==> config.mk <==
export PLATFORM = ihp-sg13g2
export DESIGN_NAME = sipo_deser_flat
export DESIGN_NICKNAME = d
export VERILOG_FILES = /design/src/rtl/sipo_deser_if.sv /design/src/rtl/sipo_deser.sv /design/src/flat_wrapper.sv
export SDC_FILE = /design/constraint.sdc
export NUM_CORES = 1
export LEC_CHECK = 0
export ABC_AREA = 1
export BUFFER_PORTS_ARGS = -buffer_cell sg13g2_buf_4
export CORE_MARGIN = 17
export CORE_UTILIZATION = 31
export DETAILED_ROUTE_END_ITERATION = 6
export GPL_TIMING_DRIVEN = 0
export SLEW_MARGIN = 40
export SYNTH_ARGS = -nofsm -noshare
export SYNTH_HDL_FRONTEND = slang
export SYNTH_SLANG_ARGS = --single-unit
==> constraint.sdc <==
create_clock -name i_CLK -period 1.75 [get_ports i_CLK]
set_input_delay 0.525 -clock i_CLK [delete_from_list [all_inputs] [get_ports i_CLK]]
set_output_delay 0.525 -clock i_CLK [all_outputs]
set_load 0.01 [all_outputs]
==> src/rtl/sipo_deser_if.sv <==
// sipo_deser_if: bundles the deserializer's control, serial, and output-handshake signals.
//   en     shift strobe, one beat per cycle high
//   clr    synchronous clear of datapath and flags
//   load   parallel preload of the shift register from pdata
//   pdata  preload value
//   si     serial beat; si[LANES-1] is the earliest-in-time bit
//   ready  downstream accepts data
//   sr     live shift register contents
//   count  beats received in the current word
//   data   last completed word, held
//   valid  data holds an unconsumed word
//   ovf    sticky: a completed word was dropped
//   parity even parity of the captured word (0 unless SIPO_PARITY_EN)
// slave modport is the deserializer side; master is the producer/consumer side.
interface sipo_deser_if #(
  parameter int unsigned WIDTH = 10,
  parameter int unsigned LANES = 1
);
  localparam int unsigned BEATS = WIDTH / LANES;
  localparam int unsigned CW    = (BEATS > 1) ? $clog2(BEATS) : 1;

  logic             en;
  logic             clr;
  logic             load;
  logic [WIDTH-1:0] pdata;
  logic [LANES-1:0] si;
  logic             ready;
  logic [WIDTH-1:0] sr;
  logic [CW-1:0]    count;
  logic [WIDTH-1:0] data;
  logic             valid;
  logic             ovf;
  logic             parity;

  modport slave (
    input  en, clr, load, pdata, si, ready,
    output sr, count, data, valid, ovf, parity
  );

  modport master (
    output en, clr, load, pdata, si, ready,
    input  sr, count, data, valid, ovf, parity
  );
endinterface

==> src/rtl/sipo_deser.sv <==
// sipo_deser: serial-in/parallel-out deserializer with held output word and valid/ready handshake.
//   i_CLK  clock, rising edge
//   i_RST  synchronous active-high reset
//   bus    sipo_deser_if.slave: en/clr/load/pdata/si/ready in; sr/count/data/valid/ovf/parity out
// Parameters: WIDTH (word bits, multiple of LANES), LANES (bits per beat), MSB_FIRST (shift dir).
// Optional feature macro: SIPO_PARITY_EN registers the even parity of each captured word on
// bus.parity; when undefined bus.parity is tied to 0.
module sipo_deser #(
  parameter int unsigned WIDTH     = 10,
  parameter int unsigned LANES     = 1,
  parameter int unsigned MSB_FIRST = 0
) (
  input  logic          i_CLK,
  input  logic          i_RST,
  sipo_deser_if.slave   bus
);
  localparam int unsigned BEATS = WIDTH / LANES;
  localparam int unsigned CW    = (BEATS > 1) ? $clog2(BEATS) : 1;

  typedef enum logic [0:0] {StEmpty, StFull} state_e;

  logic [WIDTH-1:0] sr_q, sr_d, sr_shift;
  logic [CW-1:0]    count_q, count_d;
  logic [WIDTH-1:0] data_q, data_d;
  logic             ovf_q, ovf_d;
  state_e           state_q, state_d;
  logic             complete;

  // Shifted value for one enabled beat
  if (LANES == WIDTH) begin : g_full_lane
    assign sr_shift = bus.si;
  end else if (MSB_FIRST == 0) begin : g_lsb_first
    assign sr_shift = {bus.si, sr_q[WIDTH-1:LANES]};
  end else begin : g_msb_first
    assign sr_shift = {sr_q[WIDTH-LANES-1:0], bus.si};
  end

  // Shift register and beat counter
  always_comb begin
    sr_d     = sr_q;
    count_d  = count_q;
    complete = 1'b0;
    if (bus.clr) begin
      sr_d    = '0;
      count_d = '0;
    end else if (bus.load) begin
      sr_d    = bus.pdata;
      count_d = '0;
    end else if (bus.en) begin
      sr_d = sr_shift;
      if (count_q == CW'(BEATS - 1)) begin
        count_d  = '0;
        complete = 1'b1;
      end else begin
        count_d = count_q + 1'b1;
      end
    end
  end

  // Output word state machine; completed word is the post-edge SR value (sr_d)
  always_comb begin
    state_d = state_q;
    data_d  = data_q;
    ovf_d   = ovf_q;
    if (bus.clr) begin
      state_d = StEmpty;
      data_d  = '0;
      ovf_d   = 1'b0;
    end else begin
      unique case (state_q)
        StEmpty: begin
          if (complete) begin
            data_d  = sr_d;
            state_d = StFull;
          end
        end
        StFull: begin
          if (complete) begin
            if (bus.ready) data_d = sr_d;  // back-to-back transfer, stay full
            else           ovf_d  = 1'b1;  // pending word not taken: drop the new one
          end else if (bus.ready) begin
            state_d = StEmpty;
          end
        end
        default: state_d = StEmpty;
      endcase
    end
  end

  always_ff @(posedge i_CLK) begin
    if (i_RST) begin
      sr_q    <= '0;
      count_q <= '0;
      data_q  <= '0;
      ovf_q   <= 1'b0;
      state_q <= StEmpty;
    end else begin
      sr_q    <= sr_d;
      count_q <= count_d;
      data_q  <= data_d;
      ovf_q   <= ovf_d;
      state_q <= state_d;
    end
  end

`ifdef SIPO_PARITY_EN
  logic parity_q, parity_d;

  // Parity follows data_q exactly: loaded whenever data_d takes a new word
  always_comb begin
    parity_d = parity_q;
    if (bus.clr) begin
      parity_d = 1'b0;
    end else if (complete && ((state_q == StEmpty) || bus.ready)) begin
      parity_d = ^sr_d;
    end
  end

  always_ff @(posedge i_CLK) begin
    if (i_RST) parity_q <= 1'b0;
    else       parity_q <= parity_d;
  end

  assign bus.parity = parity_q;
`else
  assign bus.parity = 1'b0;
`endif

  assign bus.sr    = sr_q;
  assign bus.count = count_q;
  assign bus.data  = data_q;
  assign bus.valid = (state_q == StFull);
  assign bus.ovf   = ovf_q;
endmodule

==> src/flat_wrapper.sv <==
// flat-port wrapper written by rule: the top's interface ports become plain ports
module sipo_deser_flat 
#(
  parameter int unsigned WIDTH     = 10,
  parameter int unsigned LANES     = 1,
  parameter int unsigned MSB_FIRST = 0
)
  (i_CLK, i_RST, bus_en, bus_clr, bus_load, bus_pdata, bus_si, bus_ready, bus_sr, bus_count, bus_data, bus_valid, bus_ovf, bus_parity);
  sipo_deser_if #(.WIDTH(WIDTH), .LANES(LANES)) bus_i ();
  input  logic i_CLK;
  input  logic i_RST;
  input wire logic [$bits(bus_i.en)-1:0] bus_en;
  input wire logic [$bits(bus_i.clr)-1:0] bus_clr;
  input wire logic [$bits(bus_i.load)-1:0] bus_load;
  input wire logic [$bits(bus_i.pdata)-1:0] bus_pdata;
  input wire logic [$bits(bus_i.si)-1:0] bus_si;
  input wire logic [$bits(bus_i.ready)-1:0] bus_ready;
  output wire logic [$bits(bus_i.sr)-1:0] bus_sr;
  output wire logic [$bits(bus_i.count)-1:0] bus_count;
  output wire logic [$bits(bus_i.data)-1:0] bus_data;
  output wire logic [$bits(bus_i.valid)-1:0] bus_valid;
  output wire logic [$bits(bus_i.ovf)-1:0] bus_ovf;
  output wire logic [$bits(bus_i.parity)-1:0] bus_parity;
  assign bus_i.en = bus_en;
  assign bus_i.clr = bus_clr;
  assign bus_i.load = bus_load;
  assign bus_i.pdata = bus_pdata;
  assign bus_i.si = bus_si;
  assign bus_i.ready = bus_ready;
  assign bus_sr = bus_i.sr;
  assign bus_count = bus_i.count;
  assign bus_data = bus_i.data;
  assign bus_valid = bus_i.valid;
  assign bus_ovf = bus_i.ovf;
  assign bus_parity = bus_i.parity;
  sipo_deser #(.WIDTH(WIDTH), .LANES(LANES), .MSB_FIRST(MSB_FIRST)) u_core (.i_CLK(i_CLK), .i_RST(i_RST), .bus(bus_i));
endmodule
Word level (Yosys, flattened, before mapping) --
Index checks and enable logic that the tools add are counted. Widths: inputs -> output; s select.
Operators by class: bitwise gates (word level) 2, eq/ne operators 4, multiplexer cells 16, reductions and logical operators 4, $add $sub $neg 1
Operators with widths (count):
- $mux 10 | 6
- $pmux 10 s2 | 1
- $mux 1 | 7
- $reduce_and 3->1 | 2
- $add 4x1->4 const B | 1
- $eq 4x4->1 const B | 1
- $mux 4 | 1
- $ne 2x2->1 const B | 2
- $reduce_or 3->1 | 1
- $ne 2x1->1 const B | 1
- $not 1->1 | 2
- $pmux 1 s2 | 1
- $reduce_or 2->1 | 1
Storage, ports and cells: output and inout bits 27, register bits after elaboration 26

Longest topological paths before layout --
Gate-level depths: netlist of the first run.
depth after elaboration 7, depth in mapped cells 8, mapped depth without buffers 8

Least setup slack after synthesis of the first run --
OpenSTA, ideal clock, no wires.
path kind in2reg, from in bus_load, to reg u_core.data_q[0] (netlist: u_core.bus.data[0]), path buffers 0, setup time 0.118 ns, data arrival time 1.057 ns, path slack 0.576 ns, cell stages on the path 5, path through nor2_2 > nand2_2 > nor3_2 > nand2_1 > nor2b_1
Between the ends: word-level cells in the longest chain between the ends 5, elaborated cells on any way between the ends 11, classes of those cells 2 x eq/ne; 8 x mux; 1 x reduce/logical
Ends and longest elaborated chain:
- start, declared | line flat_wrapper.sv:14 | input wire logic [$bits(bus_i.load)-1:0] bus_load;
- $mux 10 | line sipo_deser.sv:46 | end else if (bus.load) begin
- $mux 10 | line sipo_deser.sv:43 | if (bus.clr) begin
- $mux 10 | line sipo_deser.sv:79 | if (bus.ready) data_d = sr_d;
- $mux 10 | line sipo_deser.sv:78 | if (complete) begin
- $pmux 10 s2 | line sipo_deser.sv:70 | unique case (state_q)
- end signal, assigned | line sipo_deser.sv:100 | data_q <= data_d;
- end, declared | line sipo_deser.sv:24 | logic [WIDTH-1:0] data_q, data_d;
Parallel ways exist; a longest one is shown, timed or not. The select of a mux whose other input is x is not followed. A chain may end at the register's enable or synchronous reset.

Final worst setup path of the first run --
from in bus_load, to reg u_core.data_q[9] (netlist: u_core.bus.data[9])
The elaborated chain is that of the path after synthesis.

==> results.yml, run 1 <==
status:
  status: "finished, final reports clean"
cells_and_area:
  multi_input_area_sq_um: 1100
  layout_commonest_cell: "buf_4"
  ff_latch_area_sq_um: 1270
  mostFrequentLayoutCells: "buf_4, nand2_1, nor2_1"
  area_delta_synth_final_pct: 36.2
  antenna_cells: 0
  nFillCells: 511
  final_layout_size_suffix_gt1_share_pct: 20.5
  final_util_pct: 44.1
  nNetsFinal: 280
critical_path:
  crit_type: "in -> reg"
  path_cells: "buf_4 -> nor2_2 -> buf_1 -> nand2_2 -> nor3_2 -> buf_1 -> nand2_1 -> nand2_1 -> nor2_1"
  crit_required_ps: 1840
  endpoint_kind: "flip-flop"
  critPathMaxFanout: 8
  max_stage_delay_ps: 200
  critPathCapture: "u_core.bus.data[9]"
  worstPathArrival_ps: 1430
  crit_path_start_kind: "primary input"
  crit_slowest_cell: "buf_1"
  r2r-start: "u_core.bus.count[2]"
  startpoint: "bus_load"
  reg2reg_depth: 9
  r2r_slack_ps: 640
  rr_endpoint: "u_core.bus.data[2]"
timing:
  fin_crit_ps: 1340
  slew-limit-headroom_pct: 91.2
  drv_fanout: 0
  rsz0062_at_grt: "false"
  final.period_utilization_pct: 76.6
  finClkSkew_ps: 3.85
  tightest_slew_ps: 220
  hold_viol_final: 0
  setup_viol: 0
  setup_tns_ps: 0
  max_freq_mhz: 746
  drv_slew: 0
global_routing:
  gr-usage-all-layers_pct: 5.08
  grt_pass1_wl_microns: 8500
  grt.overflow.total: 0
  grt_max_degree: 9
  antenna_found_initial: 0
  grt_pass1_vias: 1317
logic_synthesis:
  ys_warn_count: 1
  ys_top_cells_by_area: "dfrbpq_1, nand2_1, nor2_1"
  avgSynthCellArea_sq_um: 13.7
  ys.flop_type: "dfrbpq_1"
  synth_area_leader_cell: "dfrbpq_1"
  seq_area_frac_synth_pct: 50.7
  ys_seq_elements: 26
  yosysUniqueCellTypes: 20
  netlist_area_sq_um: 2510
  synth_top_area_share_pct: 50.7
  syn_inst: 183
route:
  dr_total_vias: 1273
  wl_metal4_microns: 42
  wl_metal2_microns: 2910
  wl_metal3_microns: 2350
  post-route-drc-count: 0
  detail-route-antenna-nets: 0
  wirelength_microns: 5300
  top_layer: "Metal4"
  routed_via_density: 4.84
  drtPass1Iterations: 4
  first_iter_violations: 38
  wl_per_cell_microns: 20.1
power_and_ir_drop:
  p_seq_share_pct: 70.9
  switching_share_pct: 16.2
  p_total_w: 0.00115
  pwr-share-comb_pct: 8.0
  pwr-share-clk_pct: 21.1
  p_sw_w: 0.000187
  p_int_w: 0.000966
  max-vdd-ir-drop_mv: 4.96
  power_density_nw_per_um2: 337
  p_leak_nw: 283
cts:
  cts_tree: "done"
  postCtsHoldBufs: 0
  htree_levels: 2
  worstSkewPairLatency_ps: 200
  clk_pin_slew_worst_paths_ps: 50
  root_buffer: "buf_4"
  ctsResizeCount: 0
  numCtsBuffers: 5
  clock_path_buffers: 2
  postCtsSetupRepairBufs: 0
  clock-sinks: 26
die:
  die_y_microns: 124
  core_sq_um: 7760
  start_util_pct: 32.4
  fp.dieW_microns: 124
  rows: 23
  floorplan.die_area_sq_um: 15400
  num_io_pins: 44
  tapCellCount: 0
min_path:
  hp-class: "reg -> reg"
place:
  dp_hpwl_microns: 4300
  portBuffers: 41
  gp_congestion: 0.482
flow_run:
  cap_violations: 0
power by group through the flow:
stage	clock [W]	sequential [W]	combinational, W
global placement	0	0.000829	0.0000888
CTS	0.000253	0.000817	0.0000928
detailed placement	0	0.000829	0.0000924
finish	0.000243	0.000818	0.0000925
floorplan	0	0.000830	0.0000437
global route	0.000277	0.000817	0.000103
how the worst min path moves through the flow:
stage	slack [ps]	from	depth (start not counted)	end
floorplan	310	u_core.bus.ovf	2	u_core.bus.ovf
global placement	300	u_core.bus.ovf	2	u_core.bus.ovf
global route	350	u_core.bus.ovf	2	u_core.bus.ovf
finish	310	u_core.bus.ovf	2	u_core.bus.ovf
CTS	320	u_core.bus.ovf	2	u_core.bus.ovf
detailed placement	300	u_core.bus.ovf	2	u_core.bus.ovf
stage by stage:
step                      instance area (sq um)  hold WS [ps]  setup slack, ps  instances
final                                      3420           312              409        263
after global routing                       3420           350              320        263
after CTS                                  3420           317              406        263
after detailed placement                   3340           302              191        256
after global placement                     3290           297              290        249
after floorplan                            2690           306              576        208
area by class of cell:
type / count / share of cell area (%)
Buffer: 6 / 1.43
Clock buffer: 5 / 2.12
Clock inverter: 2 / 0.318
Inverter: 14 / 2.23
Multi-Input combinational cell: 135 / 32.1
Sequential cell: 26 / 37.2
Tie cell: 27 / 5.72
Timing Repair Buffer: 48 / 18.9
worst max-delay path: cells and delay by family:
| family | cells | cell delay, ps |
|---|---|---|
| buffers and inverters | 3 | 460 |
| AND/OR/NAND/NOR | 6 | 460 |
routing by layer:
metal / vias up / GRT usage (%)
Metal2: 551 / 12.7
Metal5: - / 0
Metal3: 10 / 8.17
Metal1: 712 / -
Metal4: 0 / 0
synth_stat cells (2+ instances only):
library cell and count:
inv_1 14, dfrbpq_1 26, nor2_2 2, buf_2 3, nor2_1 39, nor2b_1 15, and2_1 3, nor3_2 2
buf_1 3, o21ai_1 5, nand3_1 2, nor3_1 7, nand2_1 45, nand2b_1 9, a21oi_1 3
sequential cells by signal (all words and copies together), names as in the netlist:
register / cells
u_core.bus.count: 4
u_core.bus.sr: 10
u_core.bus.ovf: 1
u_core.bus.data: 10
u_core.bus.valid: 1
cells by family (layout without fill, tap and decap cells):
family / after synthesis / after routing / share of synthesized area (%)
AOI/OAI and AO/OA: 8 / 8 / 2.89
DFF: 26 / 26 / 50.7
xor gates and xnor gates: 1 / 1 / 0.578
and+or+nand+nor: 126 / 126 / 40.3
other: 2 / 27 / 0.578
buffers and inverters: 20 / 75 / 4.98
(Power assumes the default switching activity.)
==> run 2: changes to the inputs <==
--- a/config.mk
+++ b/config.mk
@@ -5,7 +5,7 @@
 export SDC_FILE = /design/constraint.sdc
 export NUM_CORES = 1
 export LEC_CHECK = 0
-export ABC_AREA = 1
+export ABC_AREA = 0
 export BUFFER_PORTS_ARGS = -buffer_cell sg13g2_buf_4
 export CORE_MARGIN = 17
 export CORE_UTILIZATION = 31
==> constraint.sdc (replaced) <==
create_clock -name i_CLK -period 1.35 [get_ports i_CLK]
set_input_delay 0.405 -clock i_CLK [delete_from_list [all_inputs] [get_ports i_CLK]]
set_output_delay 0.405 -clock i_CLK [all_outputs]
set_load 0.01 [all_outputs]
==> run 2 against run 1 <==
Net effect:
- combinational power increased by 24%
- design area shrank 6.3%
- sequential cell count did not move
- core utilization is 1.0 points higher
- critical path type unchanged
- critical endpoint is now u_core.bus.data[3]
- largest power group unchanged
==> results.yml, run 2 <==
status:
  status: "finished, final reports clean"
power_and_ir_drop:
  p_leak_nw: 261
  p_total_w: 0.00148
  power_density_nw_per_um2: 463
  p_int_w: 0.00126
  max-vdd-ir-drop_mv: 3.27
  pwr-share-comb_pct: 7.8
  pwr-share-clk_pct: 20.6
  p_seq_share_pct: 71.6
  switching_share_pct: 15.4
  p_sw_w: 0.000228
cts:
  numCtsBuffers: 5
  clock_path_buffers: 2
  htree_levels: 2
  clock-sinks: 26
  postCtsHoldBufs: 0
  worstSkewPairLatency_ps: 200
  postCtsSetupRepairBufs: 0
  clk_pin_slew_worst_paths_ps: 50
  root_buffer: "buf_4"
  cts_tree: "done"
  ctsResizeCount: 0
timing:
  fin_crit_ps: 1180
  setup_viol: 0
  tightest_slew_ps: 250
  final.period_utilization_pct: 87.3
  rsz0062_at_grt: "false"
  drv_fanout: 0
  setup_ws_ps: 171
  slew-limit-headroom_pct: 90.0
  drv_slew: 0
  hold_viol_final: 0
  max_freq_mhz: 848
  finClkSkew_ps: 3.30
route:
  first_iter_violations: 54
  wl_metal4_microns: 60
  wl_metal2_microns: 2470
  detail-route-antenna-nets: 0
  wl_per_cell_microns: 22.7
  post-route-drc-count: 0
  drtPass1Iterations: 6
  dr_total_vias: 997
  routed_via_density: 4.84
  wl_metal3_microns: 2140
  wirelength_microns: 4670
logic_synthesis:
  syn_inst: 126
  ys.flop_type: "dfrbpq_1"
  netlist_area_sq_um: 2300
  ys_top_cells_by_area: "dfrbpq_1, o21ai_1, mux2_1"
  ys_seq_elements: 26
  synth_top_area_share_pct: 55.5
  synth_area_leader_cell: "dfrbpq_1"
  seq_area_frac_synth_pct: 55.5
  avgSynthCellArea_sq_um: 18.2
  ys_warn_count: 1
  yosysUniqueCellTypes: 25
  synth_common_cells: "dfrbpq_1, o21ai_1, nand2b_1, a21oi_1, and2_1"
  yosysMostFrequentCell: "dfrbpq_1"
critical_path:
  r2r-start: "u_core.bus.count[2]"
  path_buf_inv: 3
  max_stage_delay_ps: 190
  path_cells: "buf_4 -> nor3_1 -> nand4_1 -> buf_4 -> buf_1 -> mux2_1"
  crit_type: "in -> reg"
  endpoint_kind: "flip-flop"
  worstPathArrival_ps: 1260
  rr_endpoint: "u_core.bus.data[3]"
  r2r_slack_ps: 170
  startpoint: "bus_load"
  crit_path_start_kind: "primary input"
  crit_required_ps: 1430
  crit_family: "buffers and inverters"
  critPathCapture: "u_core.bus.data[3]"
  cpMostUsedCell: "buf_4"
  path_depth: 6
  critPathMaxFanout: 8
  reg2reg_depth: 6
  crit_slowest_cell: "buf_1"
die:
  fp.dieW_microns: 120
  die_y_microns: 120
  floorplan.die_area_sq_um: 14400
  num_io_pins: 44
  rows: 22
  core_sq_um: 7110
  start_util_pct: 32.3
  tapCellCount: 0
cells_and_area:
  layout_commonest_cell: "buf_4"
  nFillCells: 440
  antenna_cells: 0
  nNetsFinal: 223
  stdcell_area_sq_um: 3210
  final_util_pct: 45.1
  area_delta_synth_final_pct: 39.7
  layout.cells.non_filler: 206
  final_layout_size_suffix_gt1_share_pct: 26.2
  mostFrequentLayoutCells: "buf_4, dfrbpq_1, tiehi"
min_path:
  hp-start: "u_core.bus.valid"
  hp-class: "reg -> reg"
place:
  portBuffers: 41
  dp.cells: 199
  placed_area_sq_um: 3120
  dp_hpwl_microns: 3660
  dp_slack_ps: -33.0
  gp_congestion: 0.476
global_routing:
  antenna_found_initial: 0
  gr-usage-all-layers_pct: 4.76
  grt_pass1_wl_microns: 7290
  grt.overflow.total: 0
  grt_pass1_vias: 1087
  grt_max_degree: 9
flow_run:
  cap_violations: 0
## run 2: changes by cell type in the layout (fill, tap and decap cells not counted), moves of 3 or more
cell      change
nand2_1      -45
and2_1        +8
o21ai_1      +17
mux2_1       +10
nor2b_1      -14
nor2_1       -38
a21oi_1       +8
inv_1        -11
nand2b_1      +5
nor3_1        -3
## run 2: worst register-to-register path, delay by kind of cell (launching register included)
kind,cells,stage delay (ps)
simple gates,3,340
flops,1,240
buf+inv,2,310
mux,1,190
## run 2: area by class of cell
cell class | count | area (sq um) | share of cell area (%)
Timing Repair Buffer | 48 | 646 | 20.1
Clock buffer | 5 | 72.6 | 2.26
Clock inverter | 2 | 10.9 | 0.339
Multi-Input combinational cell | 86 | 896 | 27.9
Inverter | 3 | 16.3 | 0.509
Buffer | 9 | 96.2 | 3.00
Sequential cell | 26 | 1270 | 39.7
Tie cell | 27 | 196 | 6.11
## run 2: routing by layer
metal   track usage (%)  share of wire, %  vias to the layer above
Metal4                0               1.3                        0
Metal2             11.2                53                      405
Metal3             8.15                46                        7
Metal1                -                 -                      585
Metal5                0                 0                        -
## run 2: cell families (layout without fill, tap and decap cells)
group | Yosys count | count (layout) | synth area share [%]
compound gates | 34 | 34 | 13.5
xor+xnor | 3 | 3 | 1.90
buf+inv | 12 | 67 | 4.90
flops | 26 | 26 | 55.5
mux | 10 | 10 | 7.90
other cells | 2 | 27 | 0.632
simple gates | 39 | 39 | 15.7
## run 2: power groups by stage
stage	clock network, W	registers (W)	logic, W
after CTS	0.000318	0.00106	0.000116
after global routing	0.000349	0.00106	0.000130
final	0.000306	0.00106	0.000115
after floorplan	0	0.00108	0.0000532
after detailed placement	0	0.00108	0.000116
after global placement	0	0.00108	0.000112
## run 2: how the worst min path moves through the flow
stage | end | slack [ps] | cells after the start
2_1_floorplan | u_core.bus.valid | 340 | 2
3_3_place_gp | u_core.bus.valid | 340 | 2
3_5_place_dp | u_core.bus.valid | 350 | 2
4_1_cts | u_core.bus.count[3] | 350 | 2
5_1_grt | u_core.bus.count[3] | 350 | 2
6_report | u_core.bus.valid | 360 | 2
## run 2: per-stage QoR
| stage | setup TNS (ps) | hold slack [ps] |
|---|---|---|
| floorplan | 0 | 335 |
| global placement | 0 | 340 |
| detailed placement | -224 | 353 |
| CTS | 0 | 355 |
| global route | 0 | 354 |
| finish | 0 | 359 |
==> run 3: changes to the inputs <==
--- a/config.mk
+++ b/config.mk
@@ -11,6 +11,7 @@
 export CORE_UTILIZATION = 31
 export DETAILED_ROUTE_END_ITERATION = 6
 export GPL_TIMING_DRIVEN = 0
+export PLACE_DENSITY = 0.56
 export SLEW_MARGIN = 40
 export SYNTH_ARGS = -nofsm -noshare
 export SYNTH_HDL_FRONTEND = slang
==> run 3 against run 2 <==
Net effect:
- count of clock-buffer cells in the layout stayed put
- wire length up 7.2%
- first-iteration DRC count shrank 20%
- maximum frequency shrank 2.1%
- combinational power up 3%
- die area unchanged
- critical path depth unchanged
- largest power group unchanged
- highest routed layer unchanged
==> results.yml, run 3 (synthesis gave the netlist of run 2 again) <==
cts:
  root_buffer: "buf_4"
  htree_levels: 2
  clock-sinks: 26
  clk_pin_slew_worst_paths_ps: 50
  numCtsBuffers: 5
  worstSkewPairLatency_ps: 190
  clock_path_buffers: 2
  postCtsSetupRepairBufs: 0
  ctsResizeCount: 0
  cts_tree: "done"
  postCtsHoldBufs: 0
global_routing:
  grt_max_degree: 9
  grt.overflow.total: 0
  grt_pass1_wl_microns: 7960
  gr-usage-all-layers_pct: 5.08
  antenna_found_initial: 0
  grt_pass1_vias: 1232
route:
  routed_via_density: 5.14
  wl_per_cell_microns: 24.3
  wl_metal3_microns: 2300
  wl_metal4_microns: 38
  detail-route-antenna-nets: 0
  drtPass1Iterations: 3
  wl_metal2_microns: 2670
  first_iter_violations: 43
  wirelength_microns: 5010
  dr_total_vias: 1058
  post-route-drc-count: 0
die:
  num_io_pins: 44
  rows: 22
  tapCellCount: 0
  floorplan.die_area_sq_um: 14400
  die_y_microns: 120
  core_sq_um: 7110
  fp.dieW_microns: 120
  start_util_pct: 32.3
cells_and_area:
  area_delta_synth_final_pct: 39.7
  mostFrequentLayoutCells: "buf_4, dfrbpq_1, tiehi"
  final_util_pct: 45.1
  stdcell_area_sq_um: 3210
  antenna_cells: 0
  final_layout_size_suffix_gt1_share_pct: 26.2
  layout_commonest_cell: "buf_4"
  nNetsFinal: 223
timing:
  drv_fanout: 0
  rsz0062_at_grt: "false"
  setup_tns_ps: 0
  slew-limit-headroom_pct: 89.8
  finClkSkew_ps: 3.27
  hold_ws_ps: 364
  hold_viol_final: 0
  setup_viol: 0
  drv_slew: 0
  tightest_slew_ps: 256
  fin_crit_ps: 1200
  final.period_utilization_pct: 89.2
  setup_ws_ps: 146
  max_freq_mhz: 830
power_and_ir_drop:
  p_leak_nw: 258
  max-vdd-ir-drop_mv: 3.46
  power_density_nw_per_um2: 465
min_path:
  hp-class: "reg -> reg"
place:
  portBuffers: 41
  dp_hpwl_microns: 3970
  dp_slack_ps: -33.5
  placed_area_sq_um: 3120
  gp_congestion: 0.525
status:
  status: "finished, final reports clean"
flow_run:
  cap_violations: 0
critical_path:
  endpoint_kind: "flip-flop"
  r2r_slack_ps: 150
  worstPathArrival_ps: 1280
  crit_required_ps: 1430
  critPathMaxFanout: 8
  crit_type: "reg -> reg"
  crit_path_start_kind: "flip-flop"
[run 3: final cells by class]
class | count | area [sq um]
Fill cell | 458 | 3900
Sequential cell | 26 | 1270
Multi-Input combinational cell | 86 | 896
Timing Repair Buffer | 48 | 646
Tie cell | 27 | 196
Buffer | 9 | 96.2
Clock buffer | 5 | 72.6
Inverter | 3 | 16.3
Clock inverter | 2 | 10.9
[run 3: critical path, stage by stage, from the launching register on]
cell      delay, ps
dfrbpq_1        230
nand2b_1        160
nor2_2           80
nand4_1         130
buf_4           120
buf_1           200
mux2_1          180
[run 3: path summary, 6_finish.rpt]
check / startpoint / end / cells after the start
min: u_core.bus.valid / u_core.bus.valid / 2
max reg2reg: u_core.bus.count[2] / u_core.bus.data[5] / 6
max: u_core.bus.count[2] / u_core.bus.data[5] / 6
min reg2reg: u_core.bus.valid / u_core.bus.valid / 2
[run 3: report_power, final]
part / switching (W) / internal, W
clock: 0.000167 / 0.000142
combinational: 0.0000597 / 0.0000589
sequential: 0.00000828 / 0.00106
[run 3: per-layer routing]
metal   GRT usage [%]  vias up  share of wire [%]
Metal5              0        -                  0
Metal4              0        0               0.76
Metal3           8.33       10                 46
Metal2           12.5      462                 53
Metal1              -      586                  -
[run 3: metrics by stage]
stage               std cells  total power [W]
CTS                       206          0.00150
global route              206          0.00155
finish                    206          0.00149
detailed placement        199          0.00120
global placement          192          0.00119
floorplan                 151          0.00113
